**config.mk**
```make
export PLATFORM = asap7
export DESIGN_NAME = imm_gen_pipe
export DESIGN_NICKNAME = d
export VERILOG_FILES = /design/src/rtl/imm_gen_pipe.sv
export SDC_FILE = /design/constraint.sdc
export NUM_CORES = 1
export LEC_CHECK = 0
export ABC_AREA = 0
export BUFFER_PORTS_ARGS = -buffer_cell BUFx2_ASAP7_75t_R
export CELL_PAD_IN_SITES_DETAIL_PLACEMENT = 1
export CELL_PAD_IN_SITES_GLOBAL_PLACEMENT = 1
export CORE_UTILIZATION = 42
export CORNER = TC
export DETAILED_ROUTE_END_ITERATION = 8
export PLACE_DENSITY = 0.88
export SETUP_SLACK_MARGIN = 5.0
export SLEW_MARGIN = 20
export SYNTH_ARGS = -nofsm -noshare
export SYNTH_HDL_FRONTEND = slang
export SYNTH_SLANG_ARGS = --single-unit
```
**constraint.sdc**
```tcl
# times in ps, capacitances in fF
create_clock -name clk_i -period 237 [get_ports clk_i]
set_input_delay 23.7 -clock clk_i [delete_from_list [all_inputs] [get_ports clk_i]]
set_output_delay 23.7 -clock clk_i [all_outputs]
set_load 0.5 [all_outputs]
```
**src/rtl/imm_gen_pipe.sv**
```systemverilog
// RV32I/RV64I immediate generator for the ID stage, with a 2-entry skid buffer
// between IF/ID and ID/EX.
//   state | meaning
//   EMPTY | no entry held, out_valid_o=0
//   ONE   | main entry valid
//   FULL  | main and skid entries valid, in_ready_o=0
module imm_gen_pipe #(
  parameter int XLEN     = 32,
  parameter bit ZERO_ILL = 1'b1
) (
  input  logic            clk_i,
  input  logic            rst_i,
  input  logic            flush_i,
  input  logic            in_valid_i,
  output logic            in_ready_o,
  input  logic [31:0]     instr_i,
  output logic            out_valid_o,
  input  logic            out_ready_i,
  output logic [XLEN-1:0] imm_o,
  output logic [2:0]      fmt_o,
  output logic            illegal_o
);

  localparam logic [2:0] FMT_R     = 3'd0;
  localparam logic [2:0] FMT_I     = 3'd1;
  localparam logic [2:0] FMT_S     = 3'd2;
  localparam logic [2:0] FMT_B     = 3'd3;
  localparam logic [2:0] FMT_U     = 3'd4;
  localparam logic [2:0] FMT_J     = 3'd5;
  localparam logic [2:0] FMT_SHAMT = 3'd6;
  localparam logic [2:0] FMT_ILL   = 3'd7;

  typedef enum logic [1:0] {EMPTY, ONE, FULL} buf_state_t;

  buf_state_t state_q, state_d;

  logic [6:0]      opcode;
  logic [2:0]      funct3;
  logic            shamt_op;
  logic [XLEN-1:0] imm_i, imm_s, imm_b, imm_u, imm_j;
  logic [XLEN-1:0] dec_imm;
  logic [2:0]      dec_fmt;
  logic            dec_ill;

  logic [XLEN-1:0] main_imm, skid_imm;
  logic [2:0]      main_fmt, skid_fmt;
  logic            main_ill, skid_ill;
  logic            in_xfer, out_xfer;
  logic            load_main, load_skid, move_skid;

  assign opcode   = instr_i[6:0];
  assign funct3   = instr_i[14:12];
  assign shamt_op = (funct3 == 3'b001) || (funct3 == 3'b101);

  assign imm_i = XLEN'($signed(instr_i[31:20]));
  assign imm_s = XLEN'($signed({instr_i[31:25], instr_i[11:7]}));
  assign imm_b = XLEN'($signed({instr_i[31], instr_i[7], instr_i[30:25], instr_i[11:8], 1'b0}));
  assign imm_u = XLEN'($signed({instr_i[31:12], 12'b0}));
  assign imm_j = XLEN'($signed({instr_i[31], instr_i[19:12], instr_i[20], instr_i[30:21], 1'b0}));

  always_comb begin
    dec_imm = '0;
    dec_fmt = FMT_R;
    dec_ill = 1'b0;
    case (opcode)
      7'b0010011: begin
        if (shamt_op) begin
          dec_fmt = FMT_SHAMT;
          dec_imm = (XLEN == 32) ? XLEN'(instr_i[24:20]) : XLEN'(instr_i[25:20]);
        end else begin
          dec_fmt = FMT_I;
          dec_imm = imm_i;
        end
      end
      7'b0011011: begin
        if (XLEN == 64) begin
          if (shamt_op) begin
            dec_fmt = FMT_SHAMT;
            dec_imm = XLEN'(instr_i[24:20]);
          end else begin
            dec_fmt = FMT_I;
            dec_imm = imm_i;
          end
        end else begin
          dec_ill = 1'b1;
        end
      end
      7'b0000011, 7'b1100111, 7'b1110011: begin
        dec_fmt = FMT_I;
        dec_imm = imm_i;
      end
      7'b0100011: begin
        dec_fmt = FMT_S;
        dec_imm = imm_s;
      end
      7'b1100011: begin
        dec_fmt = FMT_B;
        dec_imm = imm_b;
      end
      7'b0110111, 7'b0010111: begin
        dec_fmt = FMT_U;
        dec_imm = imm_u;
      end
      7'b1101111: begin
        dec_fmt = FMT_J;
        dec_imm = imm_j;
      end
      7'b0110011: dec_fmt = FMT_R;
      7'b0111011: dec_ill = (XLEN != 64);
      default:    dec_ill = 1'b1;
    endcase
    // Illegal opcodes still carry an I-style immediate unless ZERO_ILL forces zero.
    if (dec_ill) begin
      dec_fmt = FMT_ILL;
      dec_imm = ZERO_ILL ? '0 : imm_i;
    end
  end

  assign in_ready_o  = (state_q != FULL);
  assign out_valid_o = (state_q != EMPTY);
  assign in_xfer     = in_valid_i && in_ready_o;
  assign out_xfer    = out_valid_o && out_ready_i;

  always_comb begin
    state_d   = state_q;
    load_main = 1'b0;
    load_skid = 1'b0;
    move_skid = 1'b0;
    case (state_q)
      EMPTY: begin
        if (in_xfer) begin
          load_main = 1'b1;
          state_d   = ONE;
        end
      end
      ONE: begin
        if (in_xfer && out_xfer) begin
          load_main = 1'b1;
        end else if (in_xfer) begin
          load_skid = 1'b1;
          state_d   = FULL;
        end else if (out_xfer) begin
          state_d = EMPTY;
        end
      end
      FULL: begin
        if (out_xfer) begin
          move_skid = 1'b1;
          state_d   = ONE;
        end
      end
      default: state_d = EMPTY;
    endcase
    if (flush_i) begin
      state_d   = EMPTY;
      load_main = 1'b0;
      load_skid = 1'b0;
      move_skid = 1'b0;
    end
  end

  always_ff @(posedge clk_i or negedge rst_i) begin
    if (!rst_i) begin
      state_q  <= EMPTY;
      main_imm <= '0;
      main_fmt <= FMT_R;
      main_ill <= 1'b0;
      skid_imm <= '0;
      skid_fmt <= FMT_R;
      skid_ill <= 1'b0;
    end else begin
      state_q <= state_d;
      if (load_main) begin
        main_imm <= dec_imm;
        main_fmt <= dec_fmt;
        main_ill <= dec_ill;
      end else if (move_skid) begin
        main_imm <= skid_imm;
        main_fmt <= skid_fmt;
        main_ill <= skid_ill;
      end
      if (load_skid) begin
        skid_imm <= dec_imm;
        skid_fmt <= dec_fmt;
        skid_ill <= dec_ill;
      end
    end
  end

  assign imm_o     = main_imm;
  assign fmt_o     = main_fmt;
  assign illegal_o = main_ill;

endmodule
```
==> results of run 1 <==
[power by group through the flow]
stage | Combinational, mW | Sequential, mW | Clock [mW]
floorplan | 0.117 | 0.339 | 0
global placement | 0.170 | 0.341 | 0
detailed placement | 0.174 | 0.343 | 0
CTS | 0.189 | 0.335 | 0.241
global route | 0.205 | 0.338 | 0.253
finish | 0.196 | 0.336 | 0.239
[logic make-up (layout without fill, tap and decap cells)]
logic type / count (synthesis) / count (layout) / synth area share
XOR/XNOR: 1 / 1 / 0.00269
other: 1 / 74 / 0.000733
buffers and inverters: 93 / 245 / 0.0916
AO/OA/AOI/OAI: 142 / 144 / 0.293
AND/OR/NAND/NOR: 92 / 92 / 0.142
flip-flops: 74 / 74 / 0.470
[tightest hold or removal path, stage by stage]
cell and delay, ps:
BUFx2 13, BUFx2 16, BUFx2 17, BUFx10 31
[registers in the layout, summed over array words and instances, names as in the netlist]
| signal | count |
|---|---|
| imm_o | 32 |
| state_q | 2 |
| skid_ill | 1 |
| skid_fmt | 3 |
| skid_imm | 32 |
| illegal_o | 1 |
| fmt_o | 3 |
[synth_stat cells (7+ instances only)]
library cell | n | share of area
AO22x1 | 7 | 0.015
AO221x2 | 20 | 0.054
AO221x1 | 14 | 0.034
DFFASRHQNx1 | 74 | 0.47
AND3x1 | 9 | 0.013
INVx1 | 64 | 0.047
NAND2x1 | 38 | 0.056
OA21x2 | 29 | 0.050
AO21x1 | 44 | 0.064
BUFx2 | 17 | 0.021
AND2x2 | 21 | 0.031
[final cells by class]
cell class / instances / area, um2 / share of cell area
flip-flops and latches: 74 / 28.1 / 0.352
tie cells: 74 / 3.24 / 0.0407
clock inverters: 4 / 0.306 / 0.00385
inverters: 64 / 2.81 / 0.0353
multi-input cells: 237 / 27.4 / 0.344
clock buffers: 11 / 1.30 / 0.0163
repair buffers: 166 / 14.0 / 0.176
well taps: 86 / 2.51 / 0.0315
[per-layer routing]
metal,up-vias,share of wire
M1,1784,-
M2,2754,0.33
M3,395,0.50
M4,63,0.13
M5,0,0.038
M6,0,0
M7,-,0
[how the worst max path moves through the flow]
stage,start,slack [ps],to
2_1_floorplan,state_q[0],-20,imm_o[21]
3_3_place_gp,state_q[0],-24,imm_o[6]
3_5_place_dp,state_q[0],-31,imm_o[8]
4_1_cts,state_q[0],-27,skid_imm[1]
5_1_grt,state_q[0],-34,skid_imm[1]
6_report,state_q[0],-29,skid_imm[1]
[repair_timing]
action,CTS,global route
hold buffers,33,8
hold endpoints to repair,125,11
pin swaps,10,4
setup buffers,4,2
gates cloned,3,1
gates resized for setup,15,13
setup endpoints to repair,69,74
[through the flow]
step                area (um2)  cells
detailed placement        72.9    650
CTS                       78.3    705
global route              79.6    716
floorplan                 63.9    476
finish                    79.6    716
global placement          72.9    650
==> impl_metrics.toml, run 1 <==
[outcome]
status = "complete, but fails checks"
violations = "negative setup slack"

[setup_path]
required_ps = 284
cp_slowest_cell = "DFFASRHQNx1"
crit_cells = 6
worstSetupStartpointType = "register"
r2r-end = "skid_imm[1]"
max_stage_delay_ps = 78
arrival_ps = 313
crit_type = "register to register"
path_cells = "OR2x2 > BUFx3 > OR3x2 > BUFx6f > NAND2x1 > OA21x2"
timing.rr.start = "state_q[0]"
critPathTopFamily = "simple AND/OR/NAND/NOR gates"
r2r_cells = 6
endpoint_kind = "register"
rrSetupSlack_ps = -29
path_max_fanout = 16
path_buf_inv = 2

[drt]
drt-wirelength-per-cell_um = 2.23
wl_um = 1590
viasPerCell = 6.98
drc = 0
m2_length_um = 529
dr_total_vias = 4996
dr_wl_m3_um = 798
postRouteAntennaNets = 0
dr_wl_m4_um = 205
firstDrtPassIters = 4
drt-initial-drc-count = 174

[clock_network]
cts_tree = "done"
htree_levels = 3
cts.reportedPaths.clkPinSlew_ps = 25
clockRootBuffer = "BUFx4"
cts.sinks = 74
clk_path_buf_depth = 2
cts_made_buffers = 9
clk_latency_ps = 64

[yosys]
postSynthAreaPerCell_um2 = 0.148
async_flop_share = 1.00
ys_warn_count = 1
synth-seq-area-share = 0.470
yosys_most_used_dff = "DFFASRHQNx1"
synth-seq-cells = 74
syn_area_um2 = 59.7
synthCells = 403
synth_cell_types = 35

[cells_and_area]
mostFrequentLayoutCells = "BUFx2 (113), DFFASRHQNx1 (74), TIEHIx1 (74)"
area_delta_synth_final_pct = 33.4
final_common_cell = "BUFx2"
drive_above_1_share = 0.463
nets = 663
nFillCells = 1008
utilization = 0.577
antenna_cells = 0

[placed_design]
routabilityCongestion = 0.568
dp_slack_ps = -30.8
portBuffers = 74
hpwl_um = 1080

[global_routing]
grt_first_pass_wirelength_um = 2420
grt_max_degree = 75
grt_usage = 0.0990
grt_pass1_vias = 4746
top_usage_layer = "M2"
overflow = 0
m4_usage = 0.0283
use_m3 = 0.203
m2_usage = 0.220

[power]
power.switching_mw = 0.250
clockPowerShare = 0.311
p_leak_nw = 66.4
power_density_nw_per_um2 = 9680
switching_share = 0.325
p_int_mw = 0.521
total_power_mw = 0.771
seq_power_share = 0.436
combPwrFrac = 0.254
ir_worst_vdd_mv = 4.23

[flow_run]
cap_violations = 0

[die]
rows = 43
die_w_um = 13.9
die_area_um2 = 194
dieHeight_um = 13.9
coreArea_um2 = 138
io_pins = 75
initial_utilization = 0.433

[timing]
setup_tns_ps = -1487
worst_pin_slew_ps = 132
final-setup-viol-count = 71
setup_ws_ps = -29.3
final_hold_viol_count = 0
fin_hold_ws_ps = 1.42
period_minus_slack_ps = 266
fmax_ghz = 3.76
finClkSkew_ps = 3.85
fin_crit_sh = 1.12
rsz0062_at_grt = "true"
drv_slew = 0
slew_headroom = 0.588

[hold_path]
hold_path.class = "input port to asynchronous set/reset pin"
Power figures use the tool's default switching activity.
==> run 2, diff against run 1 <==
ABC_AREA = 1   (was 0)
PLACE_DENSITY = 0.87   (was 0.88)
==> run 2 against run 1 <==
  * The run still ends with negative setup slack unresolved
  * Register-to-register slack improved by 15 ps
  * Die area increased by 11%
  * Design area increased by 13%
  * Global-route usage decreased by 0.24 points
  * Wire length increased by 8.0%
  * Via count increased by 5.5%
  * Synthesized cell count increased by 22%
  * Largest power group is now combinational logic
==> impl_metrics.toml, run 2 <==
[setup_path]
endpoint_kind = "register"
worstSetupStartpointType = "register"
crit_type = "register to register"
arrival_ps = 297
path_max_fanout = 12
required_ps = 283

[timing]
final-setup-viol-count = 57
drv_slew = 0
worst_pin_slew_ps = 83.5
period_minus_slack_ps = 251
finClkSkew_ps = 3.89
final_hold_viol_count = 0
rsz0062_at_grt = "true"
fin_crit_sh = 1.06
setup_ws_ps = -13.8
slew_headroom = 0.739
fmax_ghz = 3.99

[clock_network]
htree_levels = 3
cts_made_buffers = 9
cts.reportedPaths.clkPinSlew_ps = 24
clockRootBuffer = "BUFx4"
cts.sinks = 74
clk_latency_ps = 65
clk_path_buf_depth = 2
cts_tree = "done"

[drt]
viasPerCell = 6.47
drt-initial-drc-count = 78
drc = 0
dr_total_vias = 5271
drt-wirelength-per-cell_um = 2.11
wl_um = 1720
postRouteAntennaNets = 0
firstDrtPassIters = 3

[yosys]
synth-seq-area-share = 0.415
synth_top_area_share = 0.415
ys_warn_count = 1
async_flop_share = 1.00
syn_area_um2 = 67.5
synth_cell_types = 25
postSynthAreaPerCell_um2 = 0.138
synthCells = 491
yosysMostFrequentCell = "INVx1"
yosys_most_used_dff = "DFFASRHQNx1"
synth_common_cells = "INVx1 (80), DFFASRHQNx1 (74), AOI21x1 (61), OA21x2 (45), OAI21x1 (42)"
synthTopCellsByArea = "DFFASRHQNx1 (42%), AOI21x1 (11%), OAI21x1 (7.3%)"
synth-seq-cells = 74
yosys.area.top_type = "DFFASRHQNx1"

[placed_design]
dpl.cell_count = 763
portBuffers = 74
placed_area_um2 = 83.4
routabilityCongestion = 0.557
hpwl_um = 1250

[cells_and_area]
drive_above_1_share = 0.418
design_area_um2 = 89.9
area_delta_synth_final_pct = 33.1
utilization = 0.573
fin_cells = 815
mostFrequentLayoutCells = "BUFx2 (104), INVx1 (76), DFFASRHQNx1 (74), TIEHIx1 (74), AOI21x1 (61)"
nets = 755
final_common_cell = "BUFx2"
antenna_cells = 0

[die]
io_pins = 75
die_w_um = 14.7
rows = 46
coreArea_um2 = 157
die_area_um2 = 216
dieHeight_um = 14.7
initial_utilization = 0.430

[global_routing]
grt_first_pass_wirelength_um = 2600
grt_pass1_vias = 5121
grt_usage = 0.0966
overflow = 0
grt_max_degree = 31

[power]
power.switching_mw = 0.524
p_leak_nw = 75.6
clockPowerShare = 0.176
ir_worst_vdd_mv = 3.90
power_density_nw_per_um2 = 17500
total_power_mw = 1.58
p_int_mw = 1.05
switching_share = 0.332
combPwrFrac = 0.424
seq_power_share = 0.400

[outcome]
violations = "negative setup slack"
status = "complete, but fails checks"

[hold_path]
hold_path.class = "input port to register"

[flow_run]
cap_violations = 0
==> run 2: cell types whose count changed after synthesis, sizes merged, moves of 9 or more <==
cell,previous run,this run
NAND3,0,9
AO21,45,21
NOR2,6,48
OA21,29,45
INV,64,85
AOI21,0,61
AOI22,0,10
AO221,34,0
NAND2,38,29
OAI21,3,42
==> run 2: worst paths after layout <==
check,to,depth (start not counted),startpoint,slack [ps]
max reg2reg,skid_imm[2],6,state_q[1],-14
min reg2reg,skid_ill,1,skid_ill,65
min,skid_imm[14],4,instr_i[14],2
max in group asynchronous,imm_o[16],4,rst_i,186
min in group asynchronous,imm_o[12],4,rst_i,7
max,skid_imm[2],6,state_q[1],-14
==> run 2: what timing repair did <==
action	CTS	global route
endpoints found under the setup margin	72	74
endpoints found under the hold margin	40	4
setup buffers	0	4
pin swaps	0	9
gates resized for setup	7	30
hold buffers	24	4
gates cloned	0	4
==> run 2: worst max-delay path, cell delays in order (launching register included) <==
cell         delay, ps
DFFASRHQNx1         71
AND2x2              30
AND3x1              27
AND2x6              33
BUFx12f             25
NOR2x1              18
AOI21x1             15
==> run 2: power by group through the flow <==
stage / logic [mW] / registers (mW) / clock network [mW]
2_1_floorplan: 0.481 / 0.630 / 0
3_3_place_gp: 0.608 / 0.637 / 0
3_5_place_dp: 0.622 / 0.641 / 0
4_1_cts: 0.638 / 0.630 / 0.277
5_1_grt: 0.702 / 0.639 / 0.290
6_report: 0.668 / 0.631 / 0.278
==> run 2: layer usage <==
metal,part of all wire,routed length [um],GRT usage
M7,0,0,0
M6,0,0,0
M5,0.030,51,0.0289
M4,0.087,150,0.0231
M3,0.54,927,0.214
M2,0.34,592,0.201
==> run 2: logic make-up after synthesis <==
group / Yosys count / share of synthesized area
AO/OA/AOI/OAI: 179 / 0.295
AND/OR/NAND/NOR: 126 / 0.195
buffers and inverters: 111 / 0.0941
flip-flops: 74 / 0.415
other: 1 / 0.000648
==> run 2: final cells by class <==
cell class | count | area (um2)
Fill cell | 1144 | 67.0
Multi-Input combinational cell | 305 | 34.5
Sequential cell | 74 | 28.1
Timing Repair Buffer | 168 | 15.2
Inverter | 85 | 4.10
Tie cell | 74 | 3.24
Tap cell | 92 | 2.68
Clock buffer | 14 | 1.78
Clock inverter | 2 | 0.175
Timing Repair inverter | 1 | 0.102
==> run 2: metrics by stage <==
stage	worst slack, ps	TNS [ps]	hold WS (ps)
finish	-13.8	-288	2.44
global route	-18.7	-617	0.232
CTS	-7.05	-134	0.109
detailed placement	-19.3	-919	41.9
global placement	-13.5	-541	40.9
floorplan	-10.4	-269	2.54
==> run 3, diff against run 2 <==
RECOVER_POWER = 50   (was not set)
==> run 3 against run 2 <==
  * The run still ends with negative setup slack unresolved
  * Global-route usage did not move
  * Wire length barely moved
  * Largest power group unchanged
  * Die area did not move
  * Sequential cell count did not move
==> impl_metrics.toml, run 3 (synthesis results as in run 2) <==
[setup_path]
arrival_ps = 296
timing.rr.start = "state_q[1]"
cp-startpoint = "state_q[1]"
endpoint_kind = "register"
worstSetupStartpointType = "register"
path_max_fanout = 12
crit_type = "register to register"
required_ps = 284

[drt]
dr_wl_m3_um = 929
viasPerCell = 6.47
dr_wl_m4_um = 149
wl_um = 1720
drc = 0
drt-wirelength-per-cell_um = 2.11
postRouteAntennaNets = 0
firstDrtPassIters = 3
m2_length_um = 591
drt-initial-drc-count = 72
dr_total_vias = 5275

[global_routing]
m2_usage = 0.201
grt_max_degree = 31
overflow = 0
use_m3 = 0.214
grt_first_pass_wirelength_um = 2600
m4_usage = 0.0231
top_usage_layer = "M3"
grt_usage = 0.0966
grt_pass1_vias = 5121

[placed_design]
hpwl_um = 1250
routabilityCongestion = 0.557
dp_slack_ps = -19.3
dpl.cell_count = 763
portBuffers = 74

[clock_network]
cts.reportedPaths.clkPinSlew_ps = 24
clk_path_buf_depth = 2
cts_made_buffers = 9
cts_tree = "done"
clockRootBuffer = "BUFx4"
cts.sinks = 74
clk_latency_ps = 65
htree_levels = 3

[flow_run]
cap_violations = 0

[cells_and_area]
utilization = 0.572
nets = 755
multiInputGateArea_um2 = 34.5
antenna_cells = 0
nFillCells = 1144
fin_cells = 815
mostFrequentLayoutCells = "BUFx2 (106), INVx1 (76), DFFASRHQNx1 (74), TIEHIx1 (74), AOI21x1 (61)"
drive_above_1_share = 0.418
final_common_cell = "BUFx2"
seqCellArea_um2 = 28.1
area_delta_synth_final_pct = 32.9

[power]
power_density_nw_per_um2 = 17600
p_leak_nw = 75.3
ir_worst_vdd_mv = 3.90

[timing]
worst_pin_slew_ps = 134
rsz0062_at_grt = "true"
drv_slew = 0
final-setup-viol-count = 57
fin_crit_sh = 1.05
final_hold_viol_count = 0
finClkSkew_ps = 3.84
period_minus_slack_ps = 250
setup_ws_ps = -12.5
fmax_ghz = 4.01
slew_headroom = 0.583

[die]
dieHeight_um = 14.7
coreArea_um2 = 157
die_area_um2 = 216
io_pins = 75
initial_utilization = 0.430
die_w_um = 14.7
rows = 46

[outcome]
violations = "negative setup slack"
status = "complete, but fails checks"

[hold_path]
hold_path.class = "input port to register"
min_from = "instr_i[14]"
==> run 3: changes by cell type in the layout (fill, tap and decap cells not counted) <==
cell    change
BUFx6f      -2
BUFx2       +2
==> run 3: power by group <==
| group | internal [mW] | switching (mW) |
|---|---|---|
| logic | 0.356 | 0.312 |
| registers | 0.554 | 0.0770 |
| clock network | 0.143 | 0.135 |
==> run 3: worst max-delay path, stage by stage (launching register included) <==
cell and delay, ps:
DFFASRHQNx1 71, AND2x2 30, AND3x1 27, AND2x6 33
BUFx12f 26, NOR2x1 18, AOI21x1 15
==> run 3: cell type report <==
type                       instances  share of cell area
tap                               92              0.0299
clock inverter                     2             0.00195
tie                               74              0.0361
inverter                          85              0.0456
clock buffer                      14              0.0198
timing repair inverter             1             0.00114
multi-input combinational        305               0.385
timing repair buffer             168               0.168
sequential                        74               0.313
==> run 3: through the flow <==
| stage | power (mW) | cell area (um2) | setup TNS [ps] | hold slack, ps |
|---|---|---|---|---|
| finish | 1.58 | 89.8 | -278 | 2.54 |
| global route | 1.63 | 89.8 | -617 | 0.232 |
| CTS | 1.55 | 87.4 | -134 | 0.109 |
| detailed placement | 1.26 | 83.4 | -919 | 41.9 |
| global placement | 1.25 | 83.4 | -541 | 40.9 |
| floorplan | 1.11 | 73.2 | -269 | 2.54 |
==> run 3: final timing paths <==
kind	end	slack, ps	cells after the start
min	skid_imm[14]	3	4
max in group asynchronous	skid_imm[0]	171	4
max reg2reg	skid_imm[2]	-13	6
min in group asynchronous	imm_o[13]	20	4
max	skid_imm[2]	-13	6
min reg2reg	skid_ill	64	1
==> run 3: repair_timing <==
action / in CTS / in global routing
gates cloned: 0 / 4
pin swaps: 0 / 9
hold buffers: 24 / 4
endpoints found under the hold margin: 40 / 4
resized for setup: 7 / 30
endpoints found under the setup margin: 72 / 74
setup buffers: 0 / 4
==> run 3: metal layers <==
layer,part of all wire,vias to the layer above
M2,0.34,2975
M6,0,0
M3,0.54,303
M4,0.087,44
M5,0.030,0
M7,0,-
M1,-,1953
